==> src/rtl/instr_fetch_unit.sv <==
// Instruction fetch unit: fetches 8-byte lines from instruction memory and
// delivers 16-bit instructions one per accept. Handles redirects, including
// draining a request that is already in flight.
// Optional feature macro: PREFETCH_EN (adds a next-line prefetch buffer so
// sequential execution crosses line boundaries without a bubble).
module instr_fetch_unit #(
  parameter logic [15:0] RESET_PC = 16'h0000
) (
  input  logic        clk,
  input  logic        reset,
  output logic        mem_req,
  output logic [15:0] mem_addr,
  input  logic        mem_valid,
  input  logic [63:0] mem_line,
  output logic [15:0] instr,
  output logic [15:0] instr_pc,
  output logic        instr_valid,
  input  logic        instr_ready,
  input  logic        redirect_valid,
  input  logic [15:0] redirect_pc
);

  typedef enum logic [1:0] {FETCH, SERVE, DRAIN} state_e;

  state_e      state_q, state_d;
  logic [15:0] pc_q, pc_d;
  logic [63:0] line_q, line_d;
  logic [15:0] drain_addr_q, drain_addr_d;
`ifdef PREFETCH_EN
  logic [63:0] pf_line_q, pf_line_d;
  logic        pf_vld_q, pf_vld_d;
  logic        pf_req_q, pf_req_d;
`endif

  logic        mem_fire;
  logic        accept;
  logic        last_half;
  logic [15:0] half;

  // A response only counts while we are actually asking for one.
  assign mem_fire  = mem_valid && mem_req;
  assign accept    = instr_valid && instr_ready && !redirect_valid;
  assign last_half = (pc_q[2:1] == 2'd3);

  // Memory request: current line in FETCH, stale address in DRAIN,
  // next line (prefetch) in SERVE.
  always_comb begin
    mem_req  = 1'b0;
    mem_addr = {pc_q[15:3], 3'b000};
    case (state_q)
      FETCH: mem_req = 1'b1;
      DRAIN: begin
        mem_req  = 1'b1;
        mem_addr = drain_addr_q;
      end
      SERVE: begin
`ifdef PREFETCH_EN
        mem_req  = pf_req_q;
        mem_addr = {pc_q[15:3] + 13'd1, 3'b000};
`endif
      end
      default: ;
    endcase
    if (reset) mem_req = 1'b0;
  end

  // Halfword select: offset 0 lives in the top bits of the line.
  always_comb begin
    half = line_q[63:48];
    case (pc_q[2:1])
      2'd0: half = line_q[63:48];
      2'd1: half = line_q[47:32];
      2'd2: half = line_q[31:16];
      2'd3: half = line_q[15:0];
      default: ;
    endcase
  end

  assign instr_valid = (state_q == SERVE);
  assign instr       = instr_valid ? half : 16'h0000;
  assign instr_pc    = instr_valid ? pc_q : 16'h0000;

  // Next-state logic for the fetch FSM, pc and line buffers.
  always_comb begin
    state_d      = state_q;
    pc_d         = pc_q;
    line_d       = line_q;
    drain_addr_d = drain_addr_q;
`ifdef PREFETCH_EN
    pf_line_d    = pf_line_q;
    pf_vld_d     = pf_vld_q;
    pf_req_d     = pf_req_q;
`endif
    if (redirect_valid) pc_d = redirect_pc & 16'hFFFE;

    case (state_q)
      FETCH: begin
        if (redirect_valid) begin
          // Same-cycle response belongs to the old pc: drop it and refetch.
          state_d      = mem_fire ? FETCH : DRAIN;
          drain_addr_d = mem_addr;
        end else if (mem_fire) begin
          line_d  = mem_line;
          state_d = SERVE;
`ifdef PREFETCH_EN
          pf_vld_d = 1'b0;
          pf_req_d = 1'b1;
`endif
        end
      end

      DRAIN: begin
        // Further redirects only move pc; the stale response still has to land.
        if (mem_fire) state_d = FETCH;
      end

      SERVE: begin
        if (redirect_valid) begin
          // Always refetch, even if the target is inside the buffered line.
          state_d = FETCH;
`ifdef PREFETCH_EN
          pf_vld_d = 1'b0;
          pf_req_d = 1'b0;
          if (pf_req_q && !mem_fire) begin
            state_d      = DRAIN;
            drain_addr_d = mem_addr;
          end
`endif
        end else begin
`ifdef PREFETCH_EN
          if (mem_fire) begin
            pf_line_d = mem_line;
            pf_vld_d  = 1'b1;
            pf_req_d  = 1'b0;
          end
`endif
          if (accept) begin
            pc_d = pc_q + 16'd2;
            if (last_half) begin
`ifdef PREFETCH_EN
              if (pf_vld_q || mem_fire) begin
                // Next line already here: switch buffers, prefetch the one after.
                line_d   = pf_vld_q ? pf_line_q : mem_line;
                pf_vld_d = 1'b0;
                pf_req_d = 1'b1;
              end else begin
                // Prefetch still in flight for exactly this line; FETCH waits on it.
                state_d  = FETCH;
                pf_req_d = 1'b0;
              end
`else
              state_d = FETCH;
`endif
            end
          end
        end
      end

      default: state_d = FETCH;
    endcase
  end

  // State registers with synchronous reset.
  always_ff @(posedge clk) begin
    if (reset) begin
      state_q      <= FETCH;
      pc_q         <= RESET_PC & 16'hFFFE;
      line_q       <= '0;
      drain_addr_q <= '0;
`ifdef PREFETCH_EN
      pf_line_q    <= '0;
      pf_vld_q     <= 1'b0;
      pf_req_q     <= 1'b0;
`endif
    end else begin
      state_q      <= state_d;
      pc_q         <= pc_d;
      line_q       <= line_d;
      drain_addr_q <= drain_addr_d;
`ifdef PREFETCH_EN
      pf_line_q    <= pf_line_d;
      pf_vld_q     <= pf_vld_d;
      pf_req_q     <= pf_req_d;
`endif
    end
  end

endmodule

==> config.mk <==
export PLATFORM = asap7
export DESIGN_NAME = instr_fetch_unit
export DESIGN_NICKNAME = d
export VERILOG_FILES = /design/src/rtl/instr_fetch_unit.sv
export SDC_FILE = /design/constraint.sdc
export NUM_CORES = 1
export LEC_CHECK = 0
export ABC_AREA = 1
export BUFFER_PORTS_ARGS = -buffer_cell BUFx2_ASAP7_75t_R
export CORE_ASPECT_RATIO = 1.25
export CORE_UTILIZATION = 50
export CORNER = WC
export DETAILED_ROUTE_END_ITERATION = 6
export PLACE_DENSITY = 0.88
export SYNTH_ARGS = -nofsm -noshare
export SYNTH_HDL_FRONTEND = slang
export SYNTH_SLANG_ARGS = --single-unit
export TNS_END_PERCENT = 1
==> constraint.sdc <==
# times in ps, capacitances in fF
create_clock -name clk -period 440 [get_ports clk]
set_input_delay 88 -clock clk [delete_from_list [all_inputs] [get_ports clk]]
set_output_delay 88 -clock clk [all_outputs]
set_load 2 [all_outputs]
==> impl_metrics.yaml, run 1 <==
cts:
  clock_latency_ps: 97
  clk_pin_slew_ps: 44
  cts_tree: "built"
  clock_tree.buffer_depth: 2
  cts_hold_buffers: 0
  cts_max_level: 3
  cts_root_buf: "BUFx4"
  cts_sinks: 98
  numCtsBuffers: 9
detailed_routing:
  vias_per_cell: 7.04
  drt.antenna.violating_nets: 0
  drt_iter0_drc: 177
  num_vias: 5539
  finalWirelength_mm: 1.65
  drc_errors: 0
  wl_per_cell_um: 2.10
  drtPass1Iterations: 3
final_layout:
  multiInputGateArea_um2: 40.2
  fill_cells: 717
  n_antenna_cell: 0
  final_nets: 768
  areaGrowthSynthToFinish_pct: 20.2
  drive_gt1_share_pct: 48.5
  layout.cells.non_filler: 787
  regArea_um2: 28.6
yosys:
  ys_seq_elements: 98
  postSynthNetCount: 641
  synth_top_area_cell: "DFFHQNx1"
  netlist_top_cells_area: "DFFHQNx1 37%, AOI21x1 13%, OA21x2 12%"
  postSynthCellCount: 556
  yosysSeqAreaShare_pct: 37.4
  syn_area_um2: 76.4
  synth_area_per_cell_um2: 0.137
  yosysWarnings: 1
  ys_types: 32
  yosysTopAreaCellShare_pct: 37.4
sta:
  setup_viol: 48
  max_freq_mhz: 2040
  fin_crit_sh_pct: 112
  fin_crit_ps: 491
  maxSlewViolCount: 0
  setup_slack_ps: -51.2
  final_hold_viol_count: 0
  slew_headroom_pct: 21.0
  finClkSkew_ps: 7.65
  tightestPinTransition_ps: 253
  grt_setup_unrepaired: "true"
place:
  port_buffers: 133
  dp_hpwl_mm: 1.22
  place_inst: 756
  routabilityCongestion: 0.542
pwr:
  switchingPower_mw: 0.122
  leakagePower_nw: 1330
  p_seq_share_pct: 50.5
  p_per_area_mw_per_mm2: 5030
  p_int_mw: 0.339
  p_clk_share_pct: 30.7
  vdd_drop_max_uv: 2610
  p_sw_share_pct: 26.3
  combPwrFrac_pct: 18.8
  finalPower_mw: 0.462
run_status:
  status: "finished, violations left"
  violations: "negative setup slack"
die:
  die-height_um: 15.8
  start_util_pct: 51.4
  die-area_um2: 207
  top_level_ports: 135
  dieWidth_um: 13.1
  core_area_um2: 149
  num_rows: 50
worst_hold_path:
  min_to: "pc_q[12]$_SDFF_PP0_"
  whs_path_depth: 3
  hp-class: "in2reg"
  hp-start: "redirect_pc[12]"
critical_path:
  crit_type: "reg2out"
  cp-start-kind: "flip-flop"
  worstSetupEndpointType: "output port"
  r2r_start: "state_q[0]$_SDFFE_PP0P_"
  ff2ff_path_depth: 5
  required_ps: 352
  r2r-end: "line_q[44]$_SDFFE_PP0P_"
  regToRegSetupSlack_ps: 12
  critical_path_arrival_ps: 403
  cp_max_fo: 6
global_route:
  m4_usage_pct: 3.87
  m2_usage_pct: 20.3
  grt_max_degree: 73
  grt_usage_pct: 9.96
  m3_usage_pct: 20.9
  grt_overflow: 0
  grt_pass1_vias: 5415
  grt_first_pass_wirelength_mm: 2.62
  busiest_layer: "M3"
job:
  cap_violations: 0
[registers in the layout (all words and copies together) (netlist names)]
name,count
drain_addr_q,16
pc_q,16
state_q,2
line_q,64
[layout make-up]
class	count	area share (%)
sequential	98	31.1
clock inverter	1	0.111
clock buffer	14	2.27
timing repair buffer	173	17.8
tap	100	3.17
inverter	30	1.86
multi-input combinational	371	43.7
[routing by layer]
metal | routed length [um] | vias up
M6 | 0 | 0
M5 | 63 | 0
M2 | 547 | 2963
M3 | 831 | 362
M1 | - | 2165
M7 | 0 | -
M4 | 207 | 49
[cells in the mapped netlist, drive strengths merged]
cell type and number:
AOI22 3, NAND2 50, OA211 13, OAI22 32
BUF 57, AOI211 1, NAND3 3, INV 30
AOI21 85, OAI21 5, XOR2 2, AND3 19
DFFHQN 98, OR3 9, OR4 1, AND2 4
AO21 15, NOR2 36, OA21 93
[power groups by stage]
stage / clock network, mW / logic, mW / registers [mW]
after detailed placement: 0 / 0.0771 / 0.242
final: 0.142 / 0.0869 / 0.233
after global placement: 0 / 0.0761 / 0.242
after CTS: 0.143 / 0.0861 / 0.233
after floorplan: 0 / 0.0668 / 0.241
after global routing: 0.150 / 0.0908 / 0.234
[worst max-delay path, stage by stage (launching register included)]
cell	delay, ps
DFFHQNx1	90
BUFx3	44
NOR2x2	24
INVx3	23
BUFx6f	37
OAI22x1	20
OA21x2	42
BUFx6f	25
[stage by stage]
step                setup WS (ps)  util [%]  instance area, um^2  setup TNS (ps)  hold slack, ps
finish                      -51.2      61.8                 91.9           -2008            16.6
global route                -69.4      61.8                 91.9           -2881            9.02
CTS                         -53.7      61.6                 91.6           -2135            14.0
detailed placement           18.7      57.3                 85.2               0            87.4
global placement             19.3      57.3                 85.2               0            87.1
floorplan                    26.7         -                 76.4               0            85.3
[worst max-delay path by stage]
stage	from	endpoint	slack (ps)	cells past startpoint
CTS	state_q[1]$_SDFFE_PP0P_	mem_addr[9]	-54	6
global placement	pc_q[2]$_SDFF_PP0_	instr[1]	19	6
floorplan	pc_q[1]$_SDFF_PP0_	instr[10]	27	7
finish	pc_q[1]$_SDFF_PP0_	instr[14]	-51	7
detailed placement	pc_q[2]$_SDFF_PP0_	instr[1]	19	6
global route	state_q[1]$_SDFFE_PP0P_	mem_addr[3]	-69	6
[cells in the final DEF (no fill, tap or decap), types with 13 or more instances in the layout]
cell type  instances
OA21x2            93
OA211x2           13
AND3x1            18
AOI21x1           85
INVx1             22
BUFx6f            42
OAI22x1           32
AO21x2            13
NOR2x1            31
NAND2x1           46
DFFHQNx1          97
BUFx2            117
[cells by family after synthesis]
family,count (synthesis),synth area share [%]
AOI/OAI and AO/OA,247,37.0
buffers and inverters,87,10.4
and+or+nand+nor,122,14.8
xor gates and xnor gates,2,0.420
DFF,98,37.4
[repair_timing]
| item | CTS | global route |
|---|---|---|
| gates cloned | 5 | 0 |
| setup buffers | 12 | 0 |
| pin swaps | 3 | 5 |
| resized for setup | 88 | 8 |
| endpoints found under the setup margin | 50 | 50 |
No activity file was read; power rests on OpenSTA's default activity.
==> run 2: changes to the inputs <==
--- a/config.mk
+++ b/config.mk
@@ -6,7 +6,7 @@
 export NUM_CORES = 1
 export LEC_CHECK = 0
 export ABC_AREA = 1
-export BUFFER_PORTS_ARGS = -buffer_cell BUFx2_ASAP7_75t_R
+export BUFFER_PORTS_ARGS = -buffer_cell BUFx4_ASAP7_75t_R
 export CORE_ASPECT_RATIO = 1.25
 export CORE_UTILIZATION = 50
 export CORNER = WC
==> constraint.sdc (replaced) <==
# times in ps, capacitances in fF
create_clock -name clk -period 580 [get_ports clk]
set_input_delay 116 -clock clk [delete_from_list [all_inputs] [get_ports clk]]
set_output_delay 116 -clock clk [all_outputs]
set_load 2 [all_outputs]
==> impl_metrics.yaml, run 2 (synthesis gave the netlist of run 1 again) <==
sta:
  setup_slack_ps: 16.0
  finClkSkew_ps: 7.03
  slew_headroom_pct: 20.3
  max_freq_mhz: 1770
  grt_setup_unrepaired: "false"
  fin_crit_ps: 564
  setup_tns_ps: 0
  final_hold_viol_count: 0
  fin_crit_sh_pct: 97.2
  tightestPinTransition_ps: 255
  maxSlewViolCount: 0
  setup_viol: 0
  hold_slack_ps: 55.0
global_route:
  grt_usage_pct: 9.49
  grt_max_degree: 79
  grt_overflow: 0
  grt_pass1_vias: 5100
  grt_first_pass_wirelength_mm: 2.49
final_layout:
  fin_util_pct: 60.8
  n_antenna_cell: 0
  design_area_um2: 90.4
  layout.cells.non_filler: 762
  final_common_cell: "BUFx4"
  areaGrowthSynthToFinish_pct: 18.2
  drive_gt1_share_pct: 45.8
  regMostFlops: "line_q"
  most-common-layout-cells: "141 x BUFx4, 97 x DFFHQNx1, 93 x OA21x2"
  final_nets: 742
  largest_reg_flops: 64
  top_regs: "line_q: 64 flops, drain_addr_q: 16 flops, pc_q: 16 flops"
job:
  cap_violations: 0
place:
  routabilityCongestion: 0.541
  place_ws_ps: 67.3
  port_buffers: 133
  place_inst: 741
  postPlaceCellArea_um2: 87.5
  dp_hpwl_mm: 1.22
die:
  core_area_um2: 149
  num_rows: 50
  die-height_um: 15.8
  top_level_ports: 135
  dieWidth_um: 13.1
  start_util_pct: 51.4
  die-area_um2: 207
cts:
  cts_max_level: 3
  cts_sinks: 98
  clock_latency_ps: 96
  cts_tree: "built"
  clock_tree.buffer_depth: 2
  clk_pin_slew_ps: 42
  cts_root_buf: "BUFx4"
  cts_hold_buffers: 0
  numCtsBuffers: 9
critical_path:
  worstSetupEndpointType: "output port"
  cp-start-kind: "flip-flop"
  critical_path_arrival_ps: 448
  crit_type: "reg2out"
  required_ps: 464
  cp_max_fo: 17
pwr:
  p_per_area_mw_per_mm2: 3740
  leakagePower_nw: 1270
  vdd_drop_max_uv: 2110
  finalPower_mw: 0.338
detailed_routing:
  drc_errors: 0
  dr_wl_m4_um: 204
  vias_per_cell: 6.96
  drt.antenna.violating_nets: 0
  drt_iter0_drc: 106
  top_layer: "M5"
  wl_m3_um: 800
  drtPass1Iterations: 3
  num_vias: 5306
  wl_per_cell_um: 2.07
  finalWirelength_mm: 1.58
  drt-m2-wl_um: 521
run_status:
  status: "finished clean"
worst_hold_path:
  hp-class: "in2reg"
-- run 2: timing repair --
item                                    in CTS  in global routing
setup buffers                                3                  1
resized for setup                            4                  7
pin swaps                                    1                  1
endpoints found under the setup margin      32                 31
cloned                                       1                  0
-- run 2: power breakdown --
part	leakage, nW	total, mW	switching (mW)	internal, mW
Sequential	261	0.177	0.00871	0.168
Combinational	977	0.0635	0.0296	0.0329
Clock	34.2	0.0971	0.0510	0.0460
Total	1270	0.338	0.0893	0.247
-- run 2: layer usage --
layer,vias to the layer above,global-route usage [%]
M1,2115,-
M2,2801,20.0
M3,340,19.5
M4,50,4.01
M5,0,2.72
M6,0,0
M7,-,0
-- run 2: path summary, 6_finish.rpt --
kind | from | end | slack [ps] | cells after the start
max reg2reg | state_q[0]$_SDFFE_PP0P_ | drain_addr_q[15]$_SDFFE_PP0P_ | 99 | 5
min | reset | pc_q[13]$_SDFF_PP0_ | 55 | 2
min reg2reg | pc_q[0]$_SDFFE_PP0P_ | pc_q[0]$_SDFFE_PP0P_ | 89 | 2
max | pc_q[2]$_SDFF_PP0_ | instr[8] | 16 | 5
-- run 2: worst max-delay path, stage by stage (launching register included) --
cell and delay (ps):
DFFHQNx2 128, NOR2x2 46, INVx4 48, OAI22x1 40, OA21x2 42, BUFx4 37
-- run 2: layout make-up --
class                      count  area [um^2]
sequential                    98         28.6
clock buffer                  15         1.84
clock inverter                 1        0.321
timing repair buffer         146         15.0
multi-input combinational    372         40.1
inverter                      30         1.62
tap                          100         2.92
fill                         736         58.4
==> run 3: changes to the inputs <==
--- a/config.mk
+++ b/config.mk
@@ -6,12 +6,12 @@
 export NUM_CORES = 1
 export LEC_CHECK = 0
 export ABC_AREA = 1
-export BUFFER_PORTS_ARGS = -buffer_cell BUFx4_ASAP7_75t_R
 export CORE_ASPECT_RATIO = 1.25
 export CORE_UTILIZATION = 50
 export CORNER = WC
 export DETAILED_ROUTE_END_ITERATION = 6
-export PLACE_DENSITY = 0.88
+export DONT_BUFFER_PORTS = 1
+export PLACE_DENSITY = 0.8
 export SYNTH_ARGS = -nofsm -noshare
 export SYNTH_HDL_FRONTEND = slang
 export SYNTH_SLANG_ARGS = --single-unit
==> impl_metrics.yaml, run 3 (synthesis gave the netlist of run 1 again) <==
run_status:
  status: "finished clean"
pwr:
  leakagePower_nw: 937
  vdd_drop_max_uv: 1800
  switchingPower_mw: 0.0852
  combPwrFrac_pct: 12.8
  p_sw_share_pct: 26.3
  p_int_mw: 0.238
  p_clk_share_pct: 32.5
  p_per_area_mw_per_mm2: 4260
  p_seq_share_pct: 54.7
die:
  dieWidth_um: 13.1
  die-height_um: 15.8
  die-area_um2: 207
  start_util_pct: 51.4
  num_rows: 50
  core_area_um2: 149
  top_level_ports: 135
place:
  place_inst: 605
  routabilityCongestion: 0.552
  dp_hpwl_mm: 1.13
  place_ws_ps: 105
  port_buffers: 0
  postPlaceCellArea_um2: 73.6
global_route:
  grt_pass1_vias: 4445
  grt_usage_pct: 8.78
  grt_max_degree: 86
  grt_overflow: 0
  grt_first_pass_wirelength_mm: 2.26
cts:
  numCtsBuffers: 9
  cts_max_level: 3
  cts_root_buf: "BUFx4"
  clock_tree.buffer_depth: 2
  clk_pin_slew_ps: 45
  clock_latency_ps: 97
  cts_sinks: 98
  cts_tree: "built"
detailed_routing:
  finalWirelength_mm: 1.49
  wl_per_cell_um: 2.39
  drtPass1Iterations: 4
  wl_m3_um: 728
  drt.antenna.violating_nets: 0
  vias_per_cell: 7.43
  drt-m2-wl_um: 444
  dr_wl_m4_um: 225
  num_vias: 4630
  drt_iter0_drc: 64
  drc_errors: 0
critical_path:
  crit_chain: "INVx1 -> NOR2x1 -> INVx3 -> OAI22x1 -> OA21x2"
  cp-start-kind: "flip-flop"
  worstSetupEndpointType: "output port"
  max_stage_delay_ps: 113
  r2r-end: "line_q[19]$_SDFFE_PP0P_"
  worstPathBufferInverterCount: 2
  crit_type: "reg2out"
  cp_slowest_cell: "DFFHQNx1"
  cp_max_fo: 17
  cp.depth: 5
  ff2ff_path_depth: 6
  required_ps: 464
  critical_path_arrival_ps: 447
  cp_top_family: "buffers and inverters"
  regToRegSetupSlack_ps: 106
  r2r_start: "state_q[1]$_SDFFE_PP0P_"
final_layout:
  multiInputGateArea_um2: 40.1
  regMostFlops: "line_q"
  design_area_um2: 76.0
  n_antenna_cell: 0
  fin_util_pct: 51.1
  most-common-layout-cells: "98 x DFFHQNx1, 93 x OA21x2, 85 x AOI21x1"
  regArea_um2: 28.6
  largest_reg_flops: 64
  fill_cells: 737
  drive_gt1_share_pct: 31.2
  top_regs: "line_q: 64 flops, drain_addr_q: 16 flops, pc_q: 16 flops"
  areaGrowthSynthToFinish_pct: -0.515
  final_common_cell: "DFFHQNx1"
  layout.cells.non_filler: 623
  final_nets: 603
sta:
  fin_crit_sh_pct: 97.1
  setup_slack_ps: 17.0
  hold_slack_ps: 17.4
  setup_viol: 0
  finClkSkew_ps: 6.93
  maxSlewViolCount: 0
  slew_headroom_pct: 32.1
  final_hold_viol_count: 0
  fin_crit_ps: 563
  tightestPinTransition_ps: 217
  max_freq_mhz: 1780
worst_hold_path:
  whs_path_depth: 2
  min_to: "pc_q[3]$_SDFF_PP0_"
  hp-class: "in2reg"
  hp-start: "redirect_pc[3]"
job:
  cap_violations: 0
==> run 3: cell count changes in the layout (fill, tap and decap cells not counted), moves of 2 or more <==
| cell | delta |
|---|---|
| BUFx5 | -3 |
| BUFx4f | -2 |
| INVx4 | -2 |
| BUFx2 | -3 |
| INVx6 | +2 |
| INVx3 | +3 |
| BUFx6f | -2 |
| BUFx4 | -132 |
==> run 3: how the worst max path moves through the flow <==
stage | slack [ps] | endpoint | start
2_1_floorplan | 139 | instr[10] | pc_q[1]$_SDFF_PP0_
6_report | 17 | instr[8] | pc_q[1]$_SDFF_PP0_
5_1_grt | -1 | instr[8] | pc_q[1]$_SDFF_PP0_
3_5_place_dp | 105 | instr[3] | pc_q[1]$_SDFF_PP0_
3_3_place_gp | 109 | instr[3] | pc_q[1]$_SDFF_PP0_
4_1_cts | 3 | instr[8] | pc_q[2]$_SDFF_PP0_
==> run 3: stage by stage <==
stage          total power, mW  setup TNS (ps)
6_report                 0.324               0
5_1_grt                  0.333           -1.19
4_1_cts                  0.325               0
3_5_place_dp             0.225               0
3_3_place_gp             0.224               0
2_1_floorplan            0.233               0
==> run 3: per-layer routing <==
layer,share of wire [%],GRT usage (%),vias to the layer above
M1,-,-,1837
M2,30,15.6,2432
M3,49,17.8,289
M4,15,5.52,72
M5,5.9,4.29,0
M6,0,0,0
M7,0,0,-
==> run 3: area by class of cell <==
cell class | count | area share, %
Multi-Input combinational cell | 372 | 52.7
Sequential cell | 98 | 37.6
Timing Repair Buffer | 7 | 0.959
Clock inverter | 3 | 0.403
Inverter | 30 | 2.09
Clock buffer | 13 | 2.42
Tap cell | 100 | 3.83
==> run 3: timing repair <==
action / 4_1_cts / 5_1_grt
hold buffers: 0 / 0
setup endpoints to repair: 8 / 29
pin swaps: 0 / 1
cloned: 0 / 1
gates resized for setup: 1 / 3
setup buffers: 1 / 0
==> run 3: worst register-to-register path, stage by stage (launching register included) <==
cell	delay, ps
DFFHQNx1	118
BUFx2	83
AND3x1	55
NAND2x1	22
BUFx6f	66
AOI21x1	69
OA21x2	41
==> run 3: power groups by stage <==
stage / registers (mW) / clock network (mW) / logic, mW
floorplan: 0.183 / 0 / 0.0508
finish: 0.177 / 0.105 / 0.0416
global placement: 0.184 / 0 / 0.0403
CTS: 0.177 / 0.106 / 0.0412
global route: 0.178 / 0.111 / 0.0437
detailed placement: 0.184 / 0 / 0.0408
